[config.mk]
export PLATFORM = ihp-sg13g2
export DESIGN_NAME = scan_test_ctrl
export DESIGN_NICKNAME = d
export VERILOG_FILES = /design/src/rtl/scan_test_ctrl.sv
export SDC_FILE = /design/constraint.sdc
export NUM_CORES = 1
export LEC_CHECK = 0
export BUFFER_PORTS_ARGS = -buffer_cell sg13g2_buf_1
export CORE_UTILIZATION = 62
export CTS_BUF_LIST = sg13g2_buf_8
export DETAILED_ROUTE_END_ITERATION = 12
export PLACE_DENSITY = 0.87
export SKIP_LAST_GASP = 1
export SLEW_MARGIN = 20
export SYNTH_ARGS = -nofsm -noshare
export SYNTH_HDL_FRONTEND = slang
export SYNTH_SLANG_ARGS = --single-unit
[constraint.sdc]
create_clock -name clk -period 1.9 [get_ports clk]
set_input_delay 0.38 -clock clk [delete_from_list [all_inputs] [get_ports clk]]
set_output_delay 0.38 -clock clk [all_outputs]
set_load 0.01 [all_outputs]
[src/rtl/scan_test_ctrl.sv]
// Directed scan-test sequencer for one chain: load pattern, capture, unload, compare.
// Optional MISR signature over unloaded bits is enabled by defining SCAN_CTRL_MISR_EN.
module scan_test_ctrl #(
  parameter int unsigned CHAIN_LEN = 2
) (
  input  logic                 clk,
  input  logic                 reset,
  input  logic                 start_i,
  input  logic [CHAIN_LEN-1:0] pattern_i,
  input  logic [CHAIN_LEN-1:0] expect_i,
  input  logic                 func_val_i,
  input  logic [3:0]           cap_cycles_i,
  input  logic                 scan_out_i,
  output logic                 scan_en_o,
  output logic                 scan_in_o,
  output logic                 in_o,
  output logic                 busy_o,
  output logic                 done_o,
  output logic [CHAIN_LEN-1:0] response_o,
  output logic                 fail_o,
  output logic [7:0]           pat_count_o
`ifdef SCAN_CTRL_MISR_EN
  , output logic [15:0]        signature_o
`endif
);

  localparam int unsigned KW = (CHAIN_LEN > 2) ? $clog2(CHAIN_LEN) : 1;

  typedef enum logic [2:0] {
    S_IDLE, S_LOAD, S_CAPTURE, S_UNLOAD, S_COMPARE, S_DONE
  } state_t;

  state_t               state_q;
  logic [KW-1:0]        k_q;
  logic [3:0]           c_q;
  logic [3:0]           cap_q;
  logic [CHAIN_LEN-1:0] pat_q;
  logic [CHAIN_LEN-1:0] exp_q;
  logic                 fv_q;
  logic                 scan_en_q;
  logic                 scan_in_q;
  logic                 in_q;
  logic                 busy_q;
  logic                 done_q;
  logic [CHAIN_LEN-1:0] response_q;
  logic                 fail_q;
  logic [7:0]           pat_count_q;
`ifdef SCAN_CTRL_MISR_EN
  logic [15:0]          sig_q;
`endif

  always_ff @(posedge clk) begin
    if (reset) begin
      state_q     <= S_IDLE;
      k_q         <= '0;
      c_q         <= '0;
      cap_q       <= '0;
      pat_q       <= '0;
      exp_q       <= '0;
      fv_q        <= 1'b0;
      scan_en_q   <= 1'b0;
      scan_in_q   <= 1'b0;
      in_q        <= 1'b0;
      busy_q      <= 1'b0;
      done_q      <= 1'b0;
      response_q  <= '0;
      fail_q      <= 1'b0;
      pat_count_q <= '0;
`ifdef SCAN_CTRL_MISR_EN
      sig_q       <= '0;
`endif
    end else begin
      case (state_q)
        S_IDLE: begin
          if (start_i) begin
            // pat_q holds the not-yet-presented bits, MSB aligned; the first bit goes out now
            pat_q      <= pattern_i << 1;
            scan_in_q  <= pattern_i[CHAIN_LEN-1];
            exp_q      <= expect_i;
            fv_q       <= func_val_i;
            cap_q      <= (cap_cycles_i == 4'd0) ? 4'd1 : cap_cycles_i;
            k_q        <= '0;
            response_q <= '0;
            scan_en_q  <= 1'b1;
            busy_q     <= 1'b1;
            state_q    <= S_LOAD;
          end
        end
        S_LOAD: begin
          if (k_q == KW'(CHAIN_LEN - 1)) begin
            c_q       <= '0;
            scan_en_q <= 1'b0;
            scan_in_q <= 1'b0;
            in_q      <= fv_q;
            state_q   <= S_CAPTURE;
          end else begin
            k_q       <= k_q + 1'b1;
            scan_in_q <= pat_q[CHAIN_LEN-1];
            pat_q     <= pat_q << 1;
          end
        end
        S_CAPTURE: begin
          if (c_q == cap_q - 4'd1) begin
            k_q       <= '0;
            in_q      <= 1'b0;
            scan_en_q <= 1'b1;
            state_q   <= S_UNLOAD;
          end else begin
            c_q <= c_q + 4'd1;
          end
        end
        S_UNLOAD: begin
          response_q <= {response_q[CHAIN_LEN-2:0], scan_out_i};
`ifdef SCAN_CTRL_MISR_EN
          sig_q <= {sig_q[14:0], sig_q[15] ^ sig_q[13] ^ sig_q[12] ^ sig_q[10] ^ scan_out_i};
`endif
          if (k_q == KW'(CHAIN_LEN - 1)) begin
            scan_en_q <= 1'b0;
            state_q   <= S_COMPARE;
          end else begin
            k_q <= k_q + 1'b1;
          end
        end
        S_COMPARE: begin
          // done and the new count become visible together in the DONE cycle
          fail_q      <= (response_q != exp_q);
          done_q      <= 1'b1;
          pat_count_q <= pat_count_q + 8'd1;
          state_q     <= S_DONE;
        end
        S_DONE: begin
          done_q  <= 1'b0;
          busy_q  <= 1'b0;
          state_q <= S_IDLE;
        end
        default: state_q <= S_IDLE;
      endcase
    end
  end

  assign scan_en_o   = scan_en_q;
  assign scan_in_o   = scan_in_q;
  assign in_o        = in_q;
  assign busy_o      = busy_q;
  assign done_o      = done_q;
  assign response_o  = response_q;
  assign fail_o      = fail_q;
  assign pat_count_o = pat_count_q;
`ifdef SCAN_CTRL_MISR_EN
  assign signature_o = sig_q;
`endif

endmodule

==> results.txt, run 1 <==
DRT Wirelength = 5430 µm
Worst setup path start = state_q[2]$_SDFFE_PP0P_
Routed len/inst = 21.5 µm
Maximum VDD drop = 0.00325 V
Post-CTS sizing = 0
Compound-Gate Fraction of Synth Area = 11.8%
# DRC = 0
Number of buffers created by CTS = 9
Register area share after synthesis = 52.7%
GPL Wtd Cong = 0.488
Fillers = 170
DRT iter0 DRCs = 105
Clk pin slew, worst setup/hold paths = 0.02 ns
Final Cycle Share = 69.0%
Vias in the first global route = 1445
Post-CTS Setup Inserts = 0
TritonCTS Sinks = 32
Max-slew headroom = 88.1%
Largest family of logic cells by synthesized area = simple AND/OR/NAND/NOR gates
Area Overhead vs Synth = 21.8%
Rows = 17
Top cells by area, synth = dfrbpq_1 (53%), nand2_1 (5.9%), nor2_1 (5.6%)
RSZ-0062 raised after global routing = false
Pins over their fanout limit = 0
Post-synthesis sequential element count = 32
Die area = 10900 µm²
Worst path buffer plus inverter count = 0
Worst setup SP type = register
Ys Warns = 1
First-pass GRT wire length = 8980 µm
Cell family contributing the most delay on the critical path = simple AND/OR/NAND/NOR gates
CP Capture Type = register
Htree depth = 3
Largest net degree at the start of global routing = 9
Final Skew = 0.00332 ns
Dpl cells = 244
Share of layout cells above drive strength 1 = 4.35%
Required @ worst endpoint = 1.95 ns
R2R Setup Slk = 0.59 ns
Largest stage delay on the critical path = 0.26 ns
Cell taking the most area after synthesis = dfrbpq_1
CTS tree = done
GRT Overall Usage = 7.81%
Core Area = 4410 µm²
Finish-stage setup viols = 0
ANT nets after route = 0
R2R Path Start = state_q[2]$_SDFFE_PP0P_
Post-synthesis xor/xnor area fraction = 6.83%
Slew Limit Fails = 0
Min-delay src = done_o$_SDFFE_PP0P_
Yosys top cell area share = 52.7%
Post-CTS Hold Buffers = 0
Pre-antenna DRT Iters = 4
Mapped Area = 2970 µm²
Pwr Total = 1.59 mW
Crit path time final = 1.31 ns
PD cells = 440 nW/µm²
Fmax = 763 MHz
Top cells by count, synth = dfrbpq_1 (32), nand2_1 (24), nor2_1 (23), a21oi_1 (17), nor3_1 (10)
Count of different cell masters after synthesis = 23
Final Non-Filler Cells = 253
N_diodes = 0
CP max-delay cell = dfrbpq_1
Final Hold Vio Count = 0
Post-DP HPWL = 3970 µm
Register area = 1570 µm²
Worst min-delay path class = register to register
Metal3 wire length = 2130 µm
Number of max-cap violations = 0
Post-synthesis mux area share = 0.610%
Worst slew pin tran = 0.298 ns
Drt via density = 5.76
Metal4 WL = 325 µm
Setup tns final = 0 ns
Initial cell density of the core = 67.4%
Tap cells = 0
Multi-input gate area = 1330 µm²
Syn avg cell area = 16.2 µm²
Static leakage = 69.2 nW
Via count = 1458
Port buffer count = 28
Setup CP Type = register to register
Top FF cell, synth = dfrbpq_1
Crit-path max FO = 8
Syn Inst Count = 184
Worst-Skew Late Latency = 0.17 ns
Longest Clk Path Bufs = 2
Root buffer cell = buf_8
Worst path cell trace = nand2b_1 > nor4_1 > and2_1 > nand3_1 > xor2_1 > nor2_1
Chip height = 104 µm
GRT overflow = 0
Nets = 268
Number of I/O pins = 29
Simple-gate share of the synthesized area = 25.4%
Status = finished, final reports clean
Most frequent cell after synthesis = dfrbpq_1
Die Wd = 104 µm
Arr. time, crit path = 1.36 ns
Initial antenna violation count = 0
Metal2 wire length = 2980 µm
-- metal layers --
| metal | vias to the layer above | share of wire [%] | GRT usage, % |
|---|---|---|---|
| Metal5 | - | 0 | 0 |
| Metal4 | 0 | 6.0 | 0.225 |
| Metal3 | 62 | 39 | 10.7 |
| Metal2 | 639 | 55 | 21.8 |
| Metal1 | 757 | - | - |
-- state kept, by name (all words and copies together), names as in the netlist --
register / cells
cap_q: 4
pat_count_o: 8
done_o: 1
state_q: 3
in_o: 1
exp_q: 2
fail_o: 1
fv_q: 1
response_o: 2
k_q: 1
c_q: 4
busy_o: 1
pat_q: 1
scan_in_o: 1
scan_en_o: 1
-- through the flow --
step / utilization [%] / worst slack (ns) / cell area [µm²] / hold WS (ns)
global route: 82.1 / 0.481 / 3620 / 0.326
global placement: 77.3 / 0.653 / 3410 / 0.288
CTS: 82.1 / 0.602 / 3620 / 0.302
floorplan: - / 0.827 / 3200 / 0.277
finish: 82.1 / 0.590 / 3620 / 0.304
detailed placement: 77.3 / 0.617 / 3410 / 0.296
-- layout by cell type, fill, tap and decap left out, drive strengths merged, types with 7 or more instances in the layout --
| cell | n |
|---|---|
| nand3 | 9 |
| nor3 | 10 |
| tiehi | 32 |
| xor2 | 8 |
| buf | 45 |
| nand2 | 24 |
| dfrbpq | 32 |
| nor2 | 23 |
| a21oi | 17 |
| nand2b | 7 |
-- tightest hold or removal path, cell delays in order, from the launching register on --
cell,delay (ns)
dfrbpq_1,0.17
nand2_1,0.04
a21oi_1,0.06
-- power breakdown --
part	internal [mW]	total, mW	switching, mW
Clock	0.346	0.524	0.178
Combinational	0.0411	0.108	0.0672
Sequential	0.946	0.963	0.0162
-- worst paths after layout --
kind | depth (start not counted) | to
setup / recovery | 6 | pat_count_o[7]$_SDFFE_PP0P_
hold / removal | 2 | done_o$_SDFFE_PP0P_
setup reg to reg | 6 | pat_count_o[7]$_SDFFE_PP0P_
hold reg to reg | 2 | done_o$_SDFFE_PP0P_
-- logic make-up after synthesis --
logic type,Yosys count
xor gates and xnor gates,14
AOI/OAI and AO/OA,34
buffers and inverters,11
and+or+nand+nor,91
muxes,1
other,1
DFF,32
-- area by class of cell --
cell class	instances	share of cell area (%)
inverter	4	0.601
multi-input combinational	140	36.6
sequential	32	43.3
clock buffer	9	5.86
timing repair buffer	36	7.21
tie	32	6.41
(Power assumes the default switching activity.)
==> run 2, diff against run 1 <==
--- a/config.mk
+++ b/config.mk
@@ -6,10 +6,10 @@
 export NUM_CORES = 1
 export LEC_CHECK = 0
 export BUFFER_PORTS_ARGS = -buffer_cell sg13g2_buf_1
-export CORE_UTILIZATION = 62
+export CORE_UTILIZATION = 52
 export CTS_BUF_LIST = sg13g2_buf_8
 export DETAILED_ROUTE_END_ITERATION = 12
-export PLACE_DENSITY = 0.87
+export PLACE_DENSITY = 0.77
 export SKIP_LAST_GASP = 1
 export SLEW_MARGIN = 20
 export SYNTH_ARGS = -nofsm -noshare
==> constraint.sdc (replaced) <==
create_clock -name clk -period 1.2 [get_ports clk]
set_input_delay 0.24 -clock clk [delete_from_list [all_inputs] [get_ports clk]]
set_output_delay 0.24 -clock clk [all_outputs]
set_load 0.01 [all_outputs]
==> run 2 against run 1 <==
  * Final cell count is 7.1% higher
  * Clock power up 59%
  * Register-to-register slack lost 0.53 ns
  * Combinational power is 76% higher
  * Power is 60% higher
  * Critical path type unchanged
  * Routed wire length is 6.0% lower
==> results.txt, run 2 (same netlist as run 1, synthesis figures left out) <==
Finish-stage setup viols = 0 (unchanged)
Nets = 286 (+6.7%)
Final instance area = 3810 µm² (+5.3%)
Chip height = 111 µm (+6.1%)
N_diodes = 0 (unchanged)
Maximum VDD drop = 0.00593 V (+82%)
GPL Wtd Cong = 0.496 (+1.5%)
Die area = 12200 µm² (+13%)
Sequential power share = 59.8% (-0.6 points)
Static leakage = 120 nW (+73%)
Cell family contributing the most delay on the critical path = compound AO/OA/AOI/OAI gates
Root buffer cell = buf_8
CTS tree = done
PD cells = 669 nW/µm² (+52%)
Worst setup SP type = register
Pwr Total = 2.55 mW (+60%)
Fillers = 256 (+51%)
Worst min-delay path class = input pin to register
Clk pin slew, worst setup/hold paths = 0.02 ns (about the same)
DRT iter0 DRCs = 97 (-7.6%)
Number of buffers created by CTS = 9 (unchanged)
Post-DP HPWL = 3800 µm (-4.4%)
DRT Wirelength = 5110 µm (-6.0%)
Crit path time final = 1.15 ns (-0.165 ns)
Power share of the combinational group = 7.4% (+0.6 points)
Share of layout cells above drive strength 1 = 7.75% (+3.4 points)
TritonCTS Sinks = 32 (unchanged)
CP Capture Type = register
ANT nets after route = 0 (unchanged)
Initial cell density of the core = 54.9% (-12 points)
RSZ-0062 raised after global routing = true
Internal power = 2.13 mW (+60%)
Number of I/O pins = 29 (unchanged)
Crit-path max FO = 5 (-3)
Status = finished, final reports clean
Initial antenna violation count = 0 (unchanged)
GRT Overall Usage = 6.26% (-1.6 points)
Arr. time, crit path = 1.19 ns (-0.17 ns)
Switching portion of total power = 16.5% (+0.17 points)
Worst path cell trace = xnor2_1 > buf_1 > a221oi_1 > o21ai_1 > buf_2 > a21o_1 > a21oi_1
Switching pwr = 422 µW (+62%)
Area Overhead vs Synth = 28.2%
Rows = 19 (+2)
Most frequent cells in the layout = buf_1 (51), tiehi (32), dfrbpq_1 (30)
Clock group share of total power = 32.7% (about the same)
Setup tns final = 0 ns (unchanged)
Max-slew headroom = 90.6% (+2.5 points)
Tap cells = 0 (unchanged)
Longest Clk Path Bufs = 2 (unchanged)
Via count = 1464 (+0.41%)
Max reg flops = 8 (unchanged)
Fmax = 873 MHz (+14%)
Core Area = 5410 µm² (+23%)
Drt via density = 5.40 (-6.3%)
CP max-delay cell = dfrbpq_2
Worst path buffer plus inverter count = 2 (+2)
# DRC = 0 (unchanged)
Worst-Skew Late Latency = 0.17 ns (about the same)
Pre-antenna DRT Iters = 4 (unchanged)
Slew Limit Fails = 0 (unchanged)
Vias in the first global route = 1526 (+5.6%)
Setup CP Type = register to register
Htree depth = 3 (unchanged)
Commonest non-fill, non-tap cell in the layout = buf_1
Largest stage delay on the critical path = 0.19 ns (-0.07 ns)
Number of max-cap violations = 0 (unchanged)
Metal3 wire length = 2300 µm (+8.2%)
Final Hold Vio Count = 0 (unchanged)
GRT overflow = 0 (unchanged)
Largest net degree at the start of global routing = 9 (unchanged)
Port buffer count = 28 (unchanged)
Area after DPL = 3510 µm² (+3.1%)
Pins over their fanout limit = 0 (unchanged)
Required @ worst endpoint = 1.24 ns (-0.71 ns)
First-pass GRT wire length = 8450 µm (-5.9%)
Die Wd = 111 µm (+6.1%)
Worst slew pin tran = 0.235 ns (-0.0629 ns)
Routed len/inst = 18.8 µm (-12%)
Metal4 WL = 202 µm (-38%)
Final Cycle Share = 95.4% (+26 points)
Metal2 wire length = 2600 µm (-13%)
Final Skew = 0.00197 ns (-0.00135 ns)
==> run 2: changes by cell type in the layout (fill, tap and decap cells not counted), sizes merged <==
cell and change:
buf +18
==> run 2: final cells by class <==
| type | instances | area, µm² | share of cell area [%] |
|---|---|---|---|
| inverters | 4 | 21.8 | 0.571 |
| tie cells | 32 | 232 | 6.09 |
| clock buffers | 9 | 212 | 5.57 |
| flip-flops and latches | 32 | 1570 | 41.2 |
| multi-input cells | 140 | 1360 | 35.8 |
| repair buffers | 54 | 412 | 10.8 |
==> run 2: timing repair <==
action / 4_1_cts / 5_1_grt
setup endpoints to repair: 3 / 7
pin swaps: 1 / 5
hold buffers: 0 / 0
setup buffers: 2 / 4
resized for setup: 0 / 7
endpoints found under the hold margin: 0 / 0
==> run 2: final timing paths <==
| kind | startpoint | slack, ns | to | cells past startpoint |
|---|---|---|---|---|
| worst max-delay path | c_q[3]$_SDFFE_PP0P_ | 0.05 | c_q[1]$_SDFFE_PP0P_ | 7 |
| worst min-delay path | expect_i[0] | 0.24 | exp_q[0]$_SDFFE_PP0P_ | 3 |
| worst max register to register | c_q[3]$_SDFFE_PP0P_ | 0.05 | c_q[1]$_SDFFE_PP0P_ | 7 |
| worst min register to register | done_o$_SDFFE_PP0P_ | 0.30 | done_o$_SDFFE_PP0P_ | 2 |
==> run 2: power by group through the flow <==
stage          logic (mW)  clock network, mW  registers (mW)
6_report            0.190              0.834            1.53
5_1_grt             0.212              0.909            1.53
4_1_cts             0.178              0.853            1.52
3_5_place_dp        0.176                  0            1.53
3_3_place_gp        0.173                  0            1.53
2_1_floorplan       0.121                  0            1.53
==> run 2: worst min-delay path: stages <==
cell,delay [ns]
buf_1,0.05
nand2_1,0.03
a21oi_1,0.05
==> run 2: per-stage QoR <==
step | hold slack [ns] | setup WS (ns) | util, % | cells
after floorplan | 0.277 | 0.127 | - | 215
after global placement | 0.292 | 0.0189 | 64.9 | 256
after detailed placement | 0.294 | -0.0212 | 64.9 | 256
after CTS | 0.231 | 0.0560 | 69.2 | 267
after global routing | 0.234 | -0.0295 | 70.5 | 271
final | 0.237 | 0.0546 | 70.5 | 271
==> run 2: routing by layer <==
layer | track usage [%] | up-vias | share of wire [%]
Metal4 | 0 | 0 | 4.0
Metal3 | 10.2 | 39 | 45
Metal2 | 15.4 | 627 | 51
Metal5 | 0 | - | 0
Metal1 | - | 798 | -
==> run 3, diff against run 2 <==
--- a/config.mk
+++ b/config.mk
@@ -10,6 +10,7 @@
 export CTS_BUF_LIST = sg13g2_buf_8
 export DETAILED_ROUTE_END_ITERATION = 12
 export PLACE_DENSITY = 0.77
+export SETUP_SLACK_MARGIN = 0.2
 export SKIP_LAST_GASP = 1
 export SLEW_MARGIN = 20
 export SYNTH_ARGS = -nofsm -noshare
==> run 3 against run 2 <==
  * Count of clock-buffer cells in the layout unchanged
  * Flip-flop and latch count unchanged
  * Worst setup slack improved by 0.038 ns
  * First-iteration DRC count increased by 4.1%
  * Clock power increased by 5.5%
  * Critical endpoint is now scan_en_o$_SDFFE_PP0P_
  * Largest cell class unchanged
  * Highest routed layer unchanged
==> results.txt, run 3 (same netlist as run 1, synthesis figures left out) <==
Worst setup SP type = register
Required @ worst endpoint = 1.22 ns (-0.02 ns)
Pre-antenna DRT Iters = 4 (unchanged)
First-pass GRT wire length = 9120 µm (+8.0%)
Metal4 WL = 193 µm (-4.5%)
Metal3 wire length = 2450 µm (+6.5%)
Commonest non-fill, non-tap cell in the layout = buf_1
Htree depth = 3 (unchanged)
Initial antenna violation count = 0 (unchanged)
Number of max-cap violations = 0 (unchanged)
R2R Path Start = c_q[3]$_SDFFE_PP0P_
Final Skew = 0.00265 ns (+0.000681 ns)
Setup tns final = 0 ns (unchanged)
Worst Hold Margin = 0.235 ns (-0.00262 ns)
Max-slew headroom = 92.1% (+1.5 points)
Nets = 307 (+7.3%)
Core Area = 5410 µm² (unchanged)
Die Wd = 111 µm (unchanged)
Dpl cells = 253 (-1.2%)
Area after DPL = 3490 µm² (-0.62%)
Pins over their fanout limit = 0 (unchanged)
DRT iter0 DRCs = 101 (+4.1%)
Setup CP Type = register to register
TritonCTS Sinks = 32 (unchanged)
Share of layout cells above drive strength 1 = 16.4% (+8.7 points)
Crit-path max FO = 3 (-2)
Area Overhead vs Synth = 37.7%
GRT overflow = 0 (unchanged)
Metal2 wire length = 3390 µm (+30%)
Port buffer count = 28 (unchanged)
ANT nets after route = 0 (unchanged)
Post-DP HPWL = 3810 µm (+0.34%)
Clk pin slew, worst setup/hold paths = 0.03 ns (about the same)
Initial cell density of the core = 54.9% (unchanged)
Routed len/inst = 20.2 µm (+7.5%)
Maximum VDD drop = 0.00925 V (+56%)
Final instance area = 4100 µm² (+7.4%)
Final setup margin = 0.0926 ns (+0.0379 ns)
Drt via density = 5.38 (-0.36%)
RSZ-0062 raised after global routing = true
CP Capture Type = register
Slew Limit Fails = 0 (unchanged)
Worst setup path start = c_q[3]$_SDFFE_PP0P_
R2R cell count = 7 (unchanged)
Worst-Skew Late Latency = 0.17 ns (about the same)
Max Used Layer = Metal4
Number of I/O pins = 29 (unchanged)
PD cells = 640 nW/µm² (-4.3%)
Worst slew pin tran = 0.198 ns (-0.0372 ns)
Rows = 19 (unchanged)
Vias in the first global route = 1533 (+0.46%)
N_diodes = 0 (unchanged)
Via count = 1604 (+9.6%)
Status = finished, final reports clean
Post-CTS Hold Buffers = 0 (unchanged)
Most frequent cells in the layout = buf_1 (67), tiehi (32), dfrbpq_1 (22)
Chip height = 111 µm (unchanged)
Final Cycle Share = 92.3% (-3.2 points)
CP endpoint = scan_en_o$_SDFFE_PP0P_
Root buffer cell = buf_8
Pwr Total = 2.62 mW (+2.8%)
Longest Clk Path Bufs = 2 (unchanged)
Final Non-Filler Cells = 298 (+10%)
DRT Wirelength = 6030 µm (+18%)
Crit path time final = 1.11 ns (-0.0379 ns)
R2R Setup Slk = 0.09 ns (+0.04 ns)
Die area = 12200 µm² (unchanged)
Worst min-delay path class = input pin to register
Largest net degree at the start of global routing = 9 (unchanged)
Layout Utilization = 75.7% (+5.2 points)
Pre-CTS WS = 0.0542 ns (+0.0754 ns)
Fmax = 903 MHz (+3.4%)
Max reg flops = 8 (unchanged)
Number of buffers created by CTS = 9 (unchanged)
Static leakage = 107 nW (-11%)
Final Hold Vio Count = 0 (unchanged)
Finish-stage setup viols = 0 (unchanged)
GRT Overall Usage = 6.76% (+0.50 points)
Tap cells = 0 (unchanged)
GPL Wtd Cong = 0.498 (+0.48%)
CTS tree = done
# DRC = 0 (unchanged)
Arr. time, crit path = 1.13 ns (-0.06 ns)
R2r endpoint = scan_en_o$_SDFFE_PP0P_
run 3: area by class of cell:
cell class,instances,area (µm²)
Clock buffer,9,212
Clock inverter,6,32.7
Fill cell,228,1320
Inverter,4,23.6
Multi-Input combinational cell,140,1440
Sequential cell,32,1590
Tie cell,32,232
Timing Repair Buffer,75,573
run 3: what timing repair did:
| item | 4_1_cts | 5_1_grt |
|---|---|---|
| pin swaps | 13 | 16 |
| setup endpoints to repair | 18 | 21 |
| gates resized for setup | 15 | 18 |
| cloned | 0 | 0 |
| hold endpoints to repair | 0 | 0 |
| setup buffers | 16 | 14 |
run 3: power by group:
group	switching [mW]	internal, mW	total (mW)
clock	0.316	0.564	0.880
combinational	0.123	0.0870	0.210
sequential	0.0278	1.50	1.53
run 3: worst min-delay path by stage:
stage                              startpoint                    end  slack (ns)  cells past startpoint
after floorplan             fv_q$_SDFFE_PP0P_      fv_q$_SDFFE_PP0P_        0.28                      2
after CTS                        pattern_i[0]  pat_q[1]$_SDFFE_PP0P_        0.23                      3
after global placement    done_o$_SDFFE_PP0P_    done_o$_SDFFE_PP0P_        0.29                      2
after detailed placement  done_o$_SDFFE_PP0P_    done_o$_SDFFE_PP0P_        0.29                      2
after global routing              expect_i[1]  exp_q[1]$_SDFFE_PP0P_        0.23                      3
final                             expect_i[0]  exp_q[0]$_SDFFE_PP0P_        0.23                      3
run 3: routing by layer:
metal,GRT usage [%],vias to the layer above
Metal1,-,840
Metal2,17.2,729
Metal3,10.7,35
Metal4,0,0
Metal5,0,-
run 3: critical path, cell delays in order, from the launching register on:
cell and delay [ns]:
dfrbpq_2 0.18, xnor2_1 0.13, nor4_2 0.14, a221oi_1 0.07, buf_2 0.11, nor3_2 0.09, a21oi_2 0.06, a221oi_1 0.18
